## src/rtl/cpu_types_pkg.sv

```systemverilog
// Shared CPU/memory types: word and RAM handshake state, plus arbiter state and owner kind.
package cpu_types_pkg;

    localparam int WORD_W = 32;

    typedef logic [WORD_W-1:0] word_t;

    typedef enum logic [1:0] {FREE, BUSY, ACCESS, ERROR} ramstate_t;

    typedef enum logic {IDLE, GRANT} arb_state_t;

    typedef enum logic {KIND_I, KIND_D} arb_kind_t;

endpackage

```

## src/rtl/rr_pick2.sv

```systemverilog
// Two-way round-robin pick: when both request, pick the one that was not served last.
module rr_pick2 (
    input  logic [1:0] req,
    input  logic       last,
    output logic       pick
);

    always_comb begin
        if (req == 2'b11) pick = ~last;
        else              pick = req[1];
    end

endmodule

```

## src/rtl/mem_arbiter.sv

```systemverilog
// Two-CPU arbiter for a single RAM: data before instruction, round-robin per class,
// data owners hold the RAM for a two-word block.
//
//  state | meaning
//  IDLE  | RAM undriven; arbitrate pending requests, register owner
//  GRANT | RAM driven from owner; wait released on ACCESS
module mem_arbiter
    import cpu_types_pkg::*;
#(
    parameter int CPUS = 2
) (
    input  logic                CLK,
    input  logic                RST,
    input  logic [CPUS-1:0]     iREN,
    input  logic [CPUS-1:0]     dREN,
    input  logic [CPUS-1:0]     dWEN,
    input  word_t [CPUS-1:0]    iaddr,
    input  word_t [CPUS-1:0]    daddr,
    input  word_t [CPUS-1:0]    dstore,
    output logic [CPUS-1:0]     iwait,
    output logic [CPUS-1:0]     dwait,
    output word_t [CPUS-1:0]    iload,
    output word_t [CPUS-1:0]    dload,
    output logic                ramREN,
    output logic                ramWEN,
    output word_t               ramaddr,
    output word_t               ramstore,
    input  word_t               ramload,
    input  ramstate_t           ramstate
);

    arb_state_t state, state_n;
    arb_kind_t  owner_kind, owner_kind_n;
    logic       owner_cpu, owner_cpu_n;
    logic       beat, beat_n;
    logic       rr_d, rr_d_n;
    logic       rr_i, rr_i_n;

    logic [CPUS-1:0] dreq;
    logic            pick_d, pick_i;
    logic            owner_en;

    assign dreq = dREN | dWEN;

    always_comb begin
        for (int c = 0; c < CPUS; c++) begin
            iload[c] = ramload;
            dload[c] = ramload;
        end
    end

    rr_pick2 u_pick_d (
        .req  (dreq),
        .last (rr_d),
        .pick (pick_d)
    );

    rr_pick2 u_pick_i (
        .req  (iREN),
        .last (rr_i),
        .pick (pick_i)
    );

    always_ff @(posedge CLK) begin
        if (RST) begin
            state      <= IDLE;
            owner_cpu  <= 1'b0;
            owner_kind <= KIND_I;
            beat       <= 1'b0;
            rr_d       <= 1'b1;
            rr_i       <= 1'b1;
        end else begin
            state      <= state_n;
            owner_cpu  <= owner_cpu_n;
            owner_kind <= owner_kind_n;
            beat       <= beat_n;
            rr_d       <= rr_d_n;
            rr_i       <= rr_i_n;
        end
    end

    always_comb begin
        state_n      = state;
        owner_cpu_n  = owner_cpu;
        owner_kind_n = owner_kind;
        beat_n       = beat;
        rr_d_n       = rr_d;
        rr_i_n       = rr_i;
        ramREN       = 1'b0;
        ramWEN       = 1'b0;
        ramaddr      = '0;
        ramstore     = '0;
        iwait        = '1;
        dwait        = '1;
        owner_en     = (owner_kind == KIND_I) ? iREN[owner_cpu] : dreq[owner_cpu];

        if (state == IDLE) begin
            if (|dreq) begin
                state_n      = GRANT;
                owner_cpu_n  = pick_d;
                owner_kind_n = KIND_D;
                beat_n       = 1'b0;
            end else if (|iREN) begin
                state_n      = GRANT;
                owner_cpu_n  = pick_i;
                owner_kind_n = KIND_I;
                beat_n       = 1'b0;
            end
        end else begin
            // A dropped enable releases the RAM in the same cycle.
            if (owner_en) begin
                if (owner_kind == KIND_I) begin
                    ramREN  = 1'b1;
                    ramaddr = iaddr[owner_cpu];
                end else if (dWEN[owner_cpu]) begin
                    ramWEN   = 1'b1;
                    ramaddr  = daddr[owner_cpu];
                    ramstore = dstore[owner_cpu];
                end else begin
                    ramREN  = 1'b1;
                    ramaddr = daddr[owner_cpu];
                end
            end

            if (ramstate == ACCESS) begin
                if (owner_kind == KIND_I) iwait[owner_cpu] = 1'b0;
                else                      dwait[owner_cpu] = 1'b0;
            end

            if (!owner_en) begin
                state_n = IDLE;
                beat_n  = 1'b0;
            end else if (ramstate == ACCESS) begin
                if (owner_kind == KIND_I) begin
                    state_n = IDLE;
                    rr_i_n  = owner_cpu;
                end else if (!beat) begin
                    beat_n = 1'b1;
                end else begin
                    state_n = IDLE;
                    beat_n  = 1'b0;
                    rr_d_n  = owner_cpu;
                end
            end
        end
    end

endmodule
```

## config.mk

```make
export PLATFORM = asap7
export DESIGN_NAME = mem_arbiter
export DESIGN_NICKNAME = d
export VERILOG_FILES = /design/src/rtl/cpu_types_pkg.sv /design/src/rtl/rr_pick2.sv /design/src/rtl/mem_arbiter.sv
export SDC_FILE = /design/constraint.sdc
export NUM_CORES = 1
export LEC_CHECK = 0
export BUFFER_PORTS_ARGS = -buffer_cell BUFx3_ASAP7_75t_R
export CAP_MARGIN = 20
export CORE_AREA = 1 1 14 14.2
export CORNER = BC
export CTS_CLUSTER_SIZE = 16
export DETAILED_ROUTE_END_ITERATION = 10
export DIE_AREA = 0 0 15 15.2
export GPL_TIMING_DRIVEN = 0
export PLACE_DENSITY = 0.74
export SYNTH_ARGS = -nofsm -noshare
export SYNTH_HDL_FRONTEND = slang
export SYNTH_SLANG_ARGS = --single-unit
```

## constraint.sdc

```tcl
# times in ps, capacitances in fF
create_clock -name CLK -period 195 [get_ports CLK]
set_input_delay 29.25 -clock CLK [delete_from_list [all_inputs] [get_ports CLK]]
set_output_delay 29.25 -clock CLK [all_outputs]
set_load 2 [all_outputs]
```

==> impl_metrics.tcl, run 1 <==
set metrics [dict create \
    skew_ps 0.5359 \
    rsz0062_at_grt "yes" \
    drive_above_1_share 0.8501 \
    top_usage_layer "M2" \
    clk_path_buf_depth 2 \
    cts_max_level 1 \
    fin_setup_tns_ps -3106 \
    vias_per_cell 5.739 \
    diodes 0 \
    p_int_uw 586.1 \
    p_per_area_nw_per_um2 10190 \
    p_sw_uw 297.8 \
    use_m2 0.2035 \
    dp_hpwl_um 1852 \
    postRouteAntennaNets 0 \
    sw_frac_of_total 0.3369 \
    core_area_sq_um 168.0 \
    synth_comb_area_leader "simple AND/OR/NAND/NOR gates" \
    via_count 5911 \
    first_iter_violations 90 \
    clk_pin_slew_ps 8 \
    slew_headroom 0.8727 \
    synth_area_sq_um 45.74 \
    synth-seq-area-share 0.03825 \
    synth_warnings 1 \
    fin_area_sq_um 86.77 \
    netlist_instances 515 \
    worstPathMaxFanout 6 \
    setup_viol 71 \
    worst_setup_path_start_kind "flop" \
    start_util 0.2723 \
    drv_cap 0 \
    worstSetupPathType "reg2out" \
    grt_pass1_vias 5803 \
    synthAdderAreaFrac 0 \
    drt_first_pass_iters 3 \
    crit_arrival_ps 223 \
    cts-root-buf "BUFx4" \
    io_buffers 399 \
    routabilityCongestion 0.5883 \
    synthSimpleGateAreaFrac 0.3730 \
    hold_viol_final 0 \
    max_freq_ghz 3.958 \
    ir_worst_vdd_mv 2.853 \
    synth_xor_area_frac 0 \
    hold_class "in2reg" \
    layout_setup_ws_ps -57.63 \
    num_io_pins 432 \
    area_growth_syn_to_layout_pct 89.71 \
    fin_crit_sh 1.296 \
    synth_area_per_cell_sq_um 0.08881 \
    ys_types 24 \
    drc 0 \
    clkSinkCount 6 \
    fp.dieW_um 15 \
    overflow 0 \
    avgRoutedWirePerCell_um 2.032 \
    grtUsagem4 0.07145 \
    ys_seq_elements 6 \
    die_area_sq_um 228.0 \
    grt_pass1_wl_um 3064 \
    synth_compound_area_frac 0.3111 \
    numCtsBuffers 3 \
    hold_buffers 0 \
    crit_path_end_kind "output pin" \
    grt_max_degree 11 \
    insertion_delay_ps 34 \
    status "finished with violations" \
    grt_use_m3 0.1878 \
    power_leakage_uw 0.06768 \
    grt_usage 0.1050 \
    min_period_ps 252.6 \
    fin_nets 1170 \
    required_ps 166 \
    die_h_um 15.20 \
    tightestPinTransition_ps 40.74 \
    routed_wirelength_um 2093 \
    dpl_cell_area_sq_um 83.44 \
    pwr-share-comb 0.875 \
    drv_slew 0 \
    violations "negative setup slack" \
    cts_tree "done" \
    p_seq_frac 0.064 \
    synth_fp_nets 749 \
    row_count 48 \
    power_frac_clock 0.061 \
]
[per-layer routing]
metal / up-vias / wire length (um)
M1: 2429 / -
M2: 2719 / 688
M3: 552 / 823
M4: 211 / 362
M5: 0 / 218
M6: 0 / 0
M7: - / 0
[layout by cell type, fill, tap and decap left out, types with 2 or more instances in the layout]
master,Yosys,layout
AND2x2,130,129
AND4x1,2,2
AND5x1,2,2
AO21x1,102,102
BUFx2,159,146
BUFx3,0,409
BUFx4,0,3
BUFx4f,1,3
BUFx6f,4,21
DFFHQNx1,6,6
INVx1,8,7
INVx3,0,2
NAND2x1,4,4
NOR2x1,5,5
OA211x2,35,35
OA21x2,3,3
OA31x2,3,3
OR2x2,35,35
OR3x1,3,3
OR4x1,3,3
OR5x1,4,4
[stage by stage]
stage | total power [uW] | cells | worst slack [ps] | utilization | hold slack (ps)
global placement | 782.1 | 1010 | -26.62 | 0.4968 | 42.83
detailed placement | 784.3 | 1010 | -27.73 | 0.4968 | 42.57
global route | 918.4 | 1030 | -63.77 | 0.5166 | 7.178
CTS | 861.6 | 1019 | -56.67 | 0.5067 | 6.863
finish | 884.0 | 1030 | -57.63 | 0.5166 | 7.220
floorplan | 479.8 | 515 | 0.7337 | - | 25.57
[worst max-delay path: stages, from the launching register on]
cell and delay [ps]:
DFFHQNx1 39, BUFx6f 18, OR4x1 22, OA31x2 21
AND4x2 18, BUFx6f 16, BUFx6f 13, OA211x2 26
BUFx3 14
[cells in the mapped netlist (all sizes together)]
| cell type | instances | share of area |
|---|---|---|
| OAI21 | 1 | 0.0026 |
| NOR3 | 1 | 0.0035 |
| OR4 | 3 | 0.0067 |
| OA31 | 3 | 0.014 |
| AO22 | 1 | 0.0032 |
| AO21 | 102 | 0.20 |
| NAND2 | 4 | 0.0077 |
| AND5 | 2 | 0.0051 |
| AND2 | 130 | 0.25 |
| AND4 | 3 | 0.0070 |
| DFFHQN | 6 | 0.038 |
| BUF | 164 | 0.27 |
| NOR2 | 5 | 0.0096 |
| OA211 | 35 | 0.089 |
| OR2 | 35 | 0.067 |
| OR5 | 4 | 0.010 |
| OR3 | 3 | 0.0057 |
| INV | 9 | 0.0089 |
| OA21 | 3 | 0.0067 |
| AND3 | 1 | 0.0019 |
[layout make-up]
cell class	instances	area, sq um
Multi-Input combinational cell	336	31.36
Sequential cell	6	1.750
Timing Repair Buffer	417	37.41
Tap cell	96	2.799
Buffer	163	12.68
Inverter	9	0.4520
Fill cell	962	81.20
Clock buffer	3	0.3062
[cells by family (layout without fill, tap and decap cells)]
family | count (synthesis) | count (layout)
DFF | 6 | 6
AOI/OAI and AO/OA | 145 | 145
buffers and inverters | 173 | 592
and+or+nand+nor | 191 | 191
[final timing paths]
check	startpoint	to	slack (ps)	cells past startpoint
setup / recovery	owner_kind$_SDFFE_PP0P_	ramaddr[4]	-58	8
hold / removal	RST	owner_kind$_SDFFE_PP0P_	7	2
setup reg to reg	owner_cpu$_SDFFE_PP0P_	state$_SDFF_PP0_	-2	9
hold reg to reg	rr_d$_SDFFE_PP1P_	rr_d$_SDFFE_PP1P_	48	2
[repair_timing]
action                     4_1_cts  5_1_grt
pin swaps                        5       23
gates resized for setup         25       19
setup endpoints to repair       70       70
setup buffers                    6       11
cloned                           0        1
[flip-flops by register name (all words and copies together) (netlist names)]
signal and flops:
state 1, rr_i 1, beat 1, owner_cpu 1
owner_kind 1, rr_d 1
[power groups by stage]
stage / Clock (uW) / Combinational [uW] / Sequential [uW]
2_1_floorplan: 0 / 422 / 57.3
3_3_place_gp: 0 / 724 / 57.8
3_5_place_dp: 0 / 727 / 57.8
4_1_cts: 54.1 / 751 / 56.7
5_1_grt: 56.6 / 805 / 57.1
6_report: 53.8 / 774 / 56.6
No activity file was read; power rests on OpenSTA's default activity.
==> inputs of run 2 (changes only) <==
- ABC_AREA: not set -> 1
- PLACE_DENSITY: 0.74 -> 0.7
==> impl_metrics.tcl, run 2 <==
set metrics [dict create \
    fillers 918 \
    synth_most_common_cell "BUFx2" \
    layout_commonest_cell "BUFx3" \
    holdPathEnd "state$_SDFF_PP0_" \
    power_leakage_uw 0.05860 \
    synth_compound_area_frac 0.4243 \
    synthDominantCellAreaShare 0.2717 \
    fin_setup_tns_ps -2472 \
    num_io_pins 432 \
    area_growth_syn_to_layout_pct 106.0 \
    hold_buffers 0 \
    r2r-start "owner_cpu$_SDFFE_PP0P_" \
    fin_nets 1068 \
    rrSetupSlack_ps 22 \
    hold_class "in2reg" \
    worstPathMaxFanout 10 \
    max_freq_ghz 4.231 \
    worstHoldStart "RST" \
    async_flop_share 0 \
    row_count 48 \
    multi_input_area_sq_um 25.78 \
    synth_commonest_cells "BUFx2 (146), AND2x2 (70), AO22x1 (64)" \
    core_area_sq_um 168.0 \
    worst_setup_path_start_kind "flop" \
    skew_ps 0.5991 \
    p_per_area_nw_per_um2 9040 \
    layout_common_cells "BUFx3 (407), BUFx2 (136), AND2x2 (66)" \
    insertion_delay_ps 34 \
    rsz0062_at_grt "yes" \
    vias_per_cell 5.893 \
    synth_fp_nets 647 \
    drv_cap 0 \
    clkSinkCount 6 \
    start_util 0.2332 \
    whs_ps 3.510 \
    avgRoutedWirePerCell_um 2.275 \
    routed_wirelength_um 2111 \
    fp.dieW_um 15 \
    die_h_um 15.20 \
    crit_path_end_kind "output pin" \
    synth_area_sq_um 39.18 \
    dp_hpwl_um 1870 \
    synth_comb_area_leader "compound AO/OA/AOI/OAI gates" \
    ys_seq_elements 6 \
    synthSimpleGateAreaFrac 0.2218 \
    r2r-end "state$_SDFF_PP0_" \
    synth-seq-area-share 0.04466 \
    drt_first_pass_iters 3 \
    drv_slew 0 \
    grt_pass1_vias 5367 \
    wl_m2_um 676 \
    postRouteAntennaNets 0 \
    routed.top_layer "M5" \
    synth_area_per_cell_sq_um 0.09486 \
    min_path_cells 2 \
    die_area_sq_um 228.0 \
    numCtsBuffers 3 \
    drc 0 \
    wl_m4_um 334 \
    clk_pin_slew_ps 8 \
    required_ps 166 \
    crit_arrival_ps 207 \
    violations "negative setup slack" \
    setup_viol 68 \
    ir_worst_vdd_mv 2.172 \
    netlist_instances 413 \
    grt_max_degree 11 \
    layout_setup_ws_ps -41.38 \
    status "finished with violations" \
    slew_headroom 0.8899 \
    drive_above_1_share 0.8281 \
    first_iter_violations 116 \
    min_period_ps 236.4 \
    synth_xor_area_frac 0 \
    ys.flop_type "DFFHQNx1" \
    worstSetupPathType "reg2out" \
    grt_pass1_wl_um 2956 \
    routabilityCongestion 0.6052 \
    cts_tree "done" \
    ys_types 24 \
    fin_crit_sh 1.212 \
    synth_warnings 1 \
    grt_usage 0.1042 \
    diodes 0 \
    ff2ff_path_depth 8 \
    yosys.area.top_type "BUFx2" \
    clk_path_buf_depth 2 \
    tightestPinTransition_ps 35.23 \
    regArea_sq_um 1.779 \
    wl_m3_um 779 \
    io_buffers 399 \
    hold_viol_final 0 \
    via_count 5469 \
    overflow 0 \
    netlist_top_cells_area "BUFx2 (27%), AO22x1 (21%), AND2x2 (16%)" \
    cts-root-buf "BUFx4" \
    cts_max_level 1 \
    synthAdderAreaFrac 0 \
]
-- run 2: cell types whose count changed after synthesis, sizes merged, moves of 4 or more --
cell / previous run / this run
OAI21: 1 / 7
NOR2: 5 / 11
NAND2: 4 / 13
AND2: 130 / 70
AO22: 1 / 64
OA21: 3 / 32
OR5: 4 / 0
BUF: 164 / 154
AOI21: 0 / 5
AO21: 102 / 36
OR2: 35 / 1
OA211: 35 / 1
-- run 2: logic make-up (layout without fill, tap and decap cells) --
family,Yosys count,in the layout
AO/OA/AOI/OAI,147,147
buffers and inverters,163,582
flip-flops,6,6
AND/OR/NAND/NOR,97,97
-- run 2: area by class of cell --
class / instances / area share
multi-input cells: 244 / 0.3194
plain buffers: 154 / 0.1518
well taps: 96 / 0.03469
repair buffers: 416 / 0.4618
clock buffers: 3 / 0.003794
inverters: 9 / 0.006504
flip-flops and latches: 6 / 0.02204
-- run 2: layer usage --
layer	track usage	vias to the layer above
M1	-	2131
M4	0.06458	280
M5	0.07880	0
M2	0.2009	2499
M6	0	0
M3	0.1758	559
M7	0	-
-- run 2: through the flow --
stage / std cells / util / area [sq um] / power [uW] / setup WS, ps
floorplan: 413 / - / 39.18 / 364.0 / 7.911
global placement: 908 / 0.4577 / 76.88 / 636.8 / -28.09
detailed placement: 908 / 0.4577 / 76.88 / 638.6 / -30.76
CTS: 923 / 0.4707 / 79.07 / 716.9 / -39.39
global route: 928 / 0.4805 / 80.70 / 756.9 / -46.49
finish: 928 / 0.4805 / 80.70 / 729.5 / -41.38
-- run 2: critical path, cell delays in order, from the launching register on --
cell	delay (ps)
DFFHQNx2	50
BUFx6f	21
OAI21x1	7
AOI21x1	12
OAI21x1	18
INVx4	11
BUFx6f	17
OA21x2	16
BUFx3	14
-- run 2: worst max-delay path by stage --
| stage | end | startpoint | slack [ps] |
|---|---|---|---|
| after floorplan | ramaddr[10] | owner_cpu$_SDFFE_PP0P_ | 8 |
| after global placement | ramstore[9] | owner_cpu$_SDFFE_PP0P_ | -28 |
| after detailed placement | ramstore[8] | owner_cpu$_SDFFE_PP0P_ | -31 |
| after CTS | ramstore[8] | owner_cpu$_SDFFE_PP0P_ | -39 |
| after global routing | ramaddr[19] | owner_cpu$_SDFFE_PP0P_ | -46 |
| final | ramaddr[19] | owner_cpu$_SDFFE_PP0P_ | -41 |
-- run 2: where the power goes --
group	switching, uW	internal, uW	leakage, uW
Sequential	3.40	50.4	0.000967
Clock	17.1	36.5	0.000228
Combinational	230	393	0.0574
Total	250	479	0.0586
-- run 2: what timing repair did --
| item | 4_1_cts | 5_1_grt |
|---|---|---|
| pin swaps | 5 | 2 |
| endpoints found under the hold margin | 0 | 0 |
| setup endpoints to repair | 70 | 70 |
| gates resized for setup | 25 | 27 |
| setup buffers | 12 | 5 |
==> inputs of run 3 (changes only) <==
- SKIP_CTS_REPAIR_TIMING: not set -> 1
==> impl_metrics.tcl, run 3 (same netlist as run 2, synthesis figures left out) <==
set metrics [dict create \
    wl_m4_um 331 \
    first_iter_violations 75 \
    row_count 48 \
    io_buffers 399 \
    status "finished with violations" \
    start_util 0.2332 \
    postRouteAntennaNets 0 \
    slowest_stage "DFFHQNx2" \
    clk_path_buf_depth 2 \
    crit_arrival_ps 212 \
    max_freq_ghz 4.150 \
    area_growth_syn_to_layout_pct 111.2 \
    num_io_pins 432 \
    diodes 0 \
    p_int_uw 491.6 \
    wl_m2_um 714 \
    setup_viol 70 \
    grt_pass1_wl_um 2929 \
    hold_viol_final 0 \
    insertion_delay_ps 34 \
    p_sw_uw 257.9 \
    cts-root-buf "BUFx4" \
    tightestPinTransition_ps 36.77 \
    drv_cap 0 \
    min_period_ps 241.0 \
    cts_max_level 1 \
    die_area_sq_um 228.0 \
    grt_pass1_vias 5274 \
    grt_max_degree 11 \
    overflow 0 \
    power_leakage_uw 0.06146 \
    regArea_sq_um 1.779 \
    violations "negative setup slack" \
    required_ps 166 \
    hold_class "in2reg" \
    layout_common_cells "BUFx3 (390), BUFx2 (140), AO22x1 (64)" \
    grt_usage 0.1035 \
    dp_cells 908 \
    dp_hpwl_um 1870 \
    worstSetupPathType "reg2out" \
    vias_per_cell 5.882 \
    worstPathMaxFanout 7 \
    wl_m3_um 801 \
    multi_input_area_sq_um 26.30 \
    avgRoutedWirePerCell_um 2.323 \
    numCtsBuffers 3 \
    p_seq_frac 0.072 \
    die_h_um 15.20 \
    routed.top_layer "M5" \
    cpPeakStageDelay_ps 49 \
    p_per_area_nw_per_um2 9057 \
    fillers 905 \
    worst_setup_path_start_kind "flop" \
    fp.dieW_um 15 \
    fin_crit_sh 1.236 \
    pwr-share-comb 0.857 \
    drc 0 \
    fin_setup_tns_ps -2730 \
    fin_nets 1074 \
    via_count 5494 \
    crit_path_end_kind "output pin" \
    drv_slew 0 \
    path_cells "BUFx6f > OAI21x1 > AOI21x1 > OAI21x1 > INVx4 > BUFx6f > OA21x2 > BUFx3" \
    skew_ps 0.5869 \
    layout_commonest_cell "BUFx3" \
    routabilityCongestion 0.6052 \
    crit_family "buffers and inverters" \
    power_frac_clock 0.072 \
    slew_headroom 0.8851 \
    core_area_sq_um 168.0 \
    sw_frac_of_total 0.3440 \
    clkSinkCount 6 \
    clk_pin_slew_ps 8 \
    cts_tree "done" \
    drt_first_pass_iters 4 \
    ir_worst_vdd_mv 2.172 \
    routed_wirelength_um 2170 \
    worst-path-buf-inv 4 \
    rsz0062_at_grt "yes" \
    layout_setup_ws_ps -45.97 \
    fin_cells 934 \
    drive_above_1_share 0.8282 \
]
-- run 3: changes by cell type in the layout (fill, tap and decap cells not counted) --
cell,change
NAND2x2,-1
BUFx6f,+19
BUFx3,-17
INVx3,+1
NAND2x1,+1
AND2x2,-10
BUFx2,+4
AND2x4,+10
BUFx4f,-1
-- run 3: final cells by class --
class	instances	share of cell area
inverters	9	0.006342
plain buffers	154	0.1469
multi-input cells	244	0.3178
well taps	96	0.03383
repair buffers	421	0.4690
flip-flops and latches	6	0.02149
repair inverters	1	0.0008809
clock buffers	3	0.003700
-- run 3: worst paths after layout --
check | cells after the start | startpoint | slack, ps | to
hold / removal | 2 | RST | 3 | state$_SDFF_PP0_
setup / recovery | 8 | owner_cpu$_SDFFE_PP0P_ | -46 | ramaddr[3]
hold reg to reg | 2 | rr_i$_SDFFE_PP1P_ | 45 | rr_i$_SDFFE_PP1P_
setup reg to reg | 11 | owner_cpu$_SDFFE_PP0P_ | -9 | rr_i$_SDFFE_PP1P_
-- run 3: power by group through the flow --
stage / Sequential (uW) / Clock, uW / Combinational, uW
after floorplan: 53.9 / 0 / 310
after global placement: 54.1 / 0 / 583
after detailed placement: 54.1 / 0 / 585
after CTS: 53.0 / 54.4 / 586
after global routing: 53.8 / 57.3 / 666
final: 53.7 / 53.7 / 642
-- run 3: stage by stage --
step	utilization	instance area (sq um)	setup slack, ps	power [uW]	hold slack [ps]
finish	0.4927	82.76	-45.97	749.6	3.445
global route	0.4927	82.76	-50.60	776.9	4.171
CTS	0.4595	77.19	-67.87	693.0	1.713
detailed placement	0.4577	76.88	-30.76	638.6	37.78
global placement	0.4577	76.88	-28.09	636.8	37.79
floorplan	-	39.18	7.911	364.0	23.98
-- run 3: per-layer routing --
layer  GRT usage  vias up
M1             -     2143
M2        0.2022     2497
M7             0        -
M5       0.07844        0
M4       0.06475      283
M6             0        0
M3        0.1717      571
-- run 3: worst register-to-register path, stage by stage (launching register included) --
cell and delay, ps:
DFFHQNx2 49, BUFx6f 21, OAI21x1 7, AOI21x1 11, OAI21x1 22, BUFx3 20, INVx3 6, BUFx3 14
BUFx3 13, BUFx3 12, NAND2x1 7, AO21x1 13
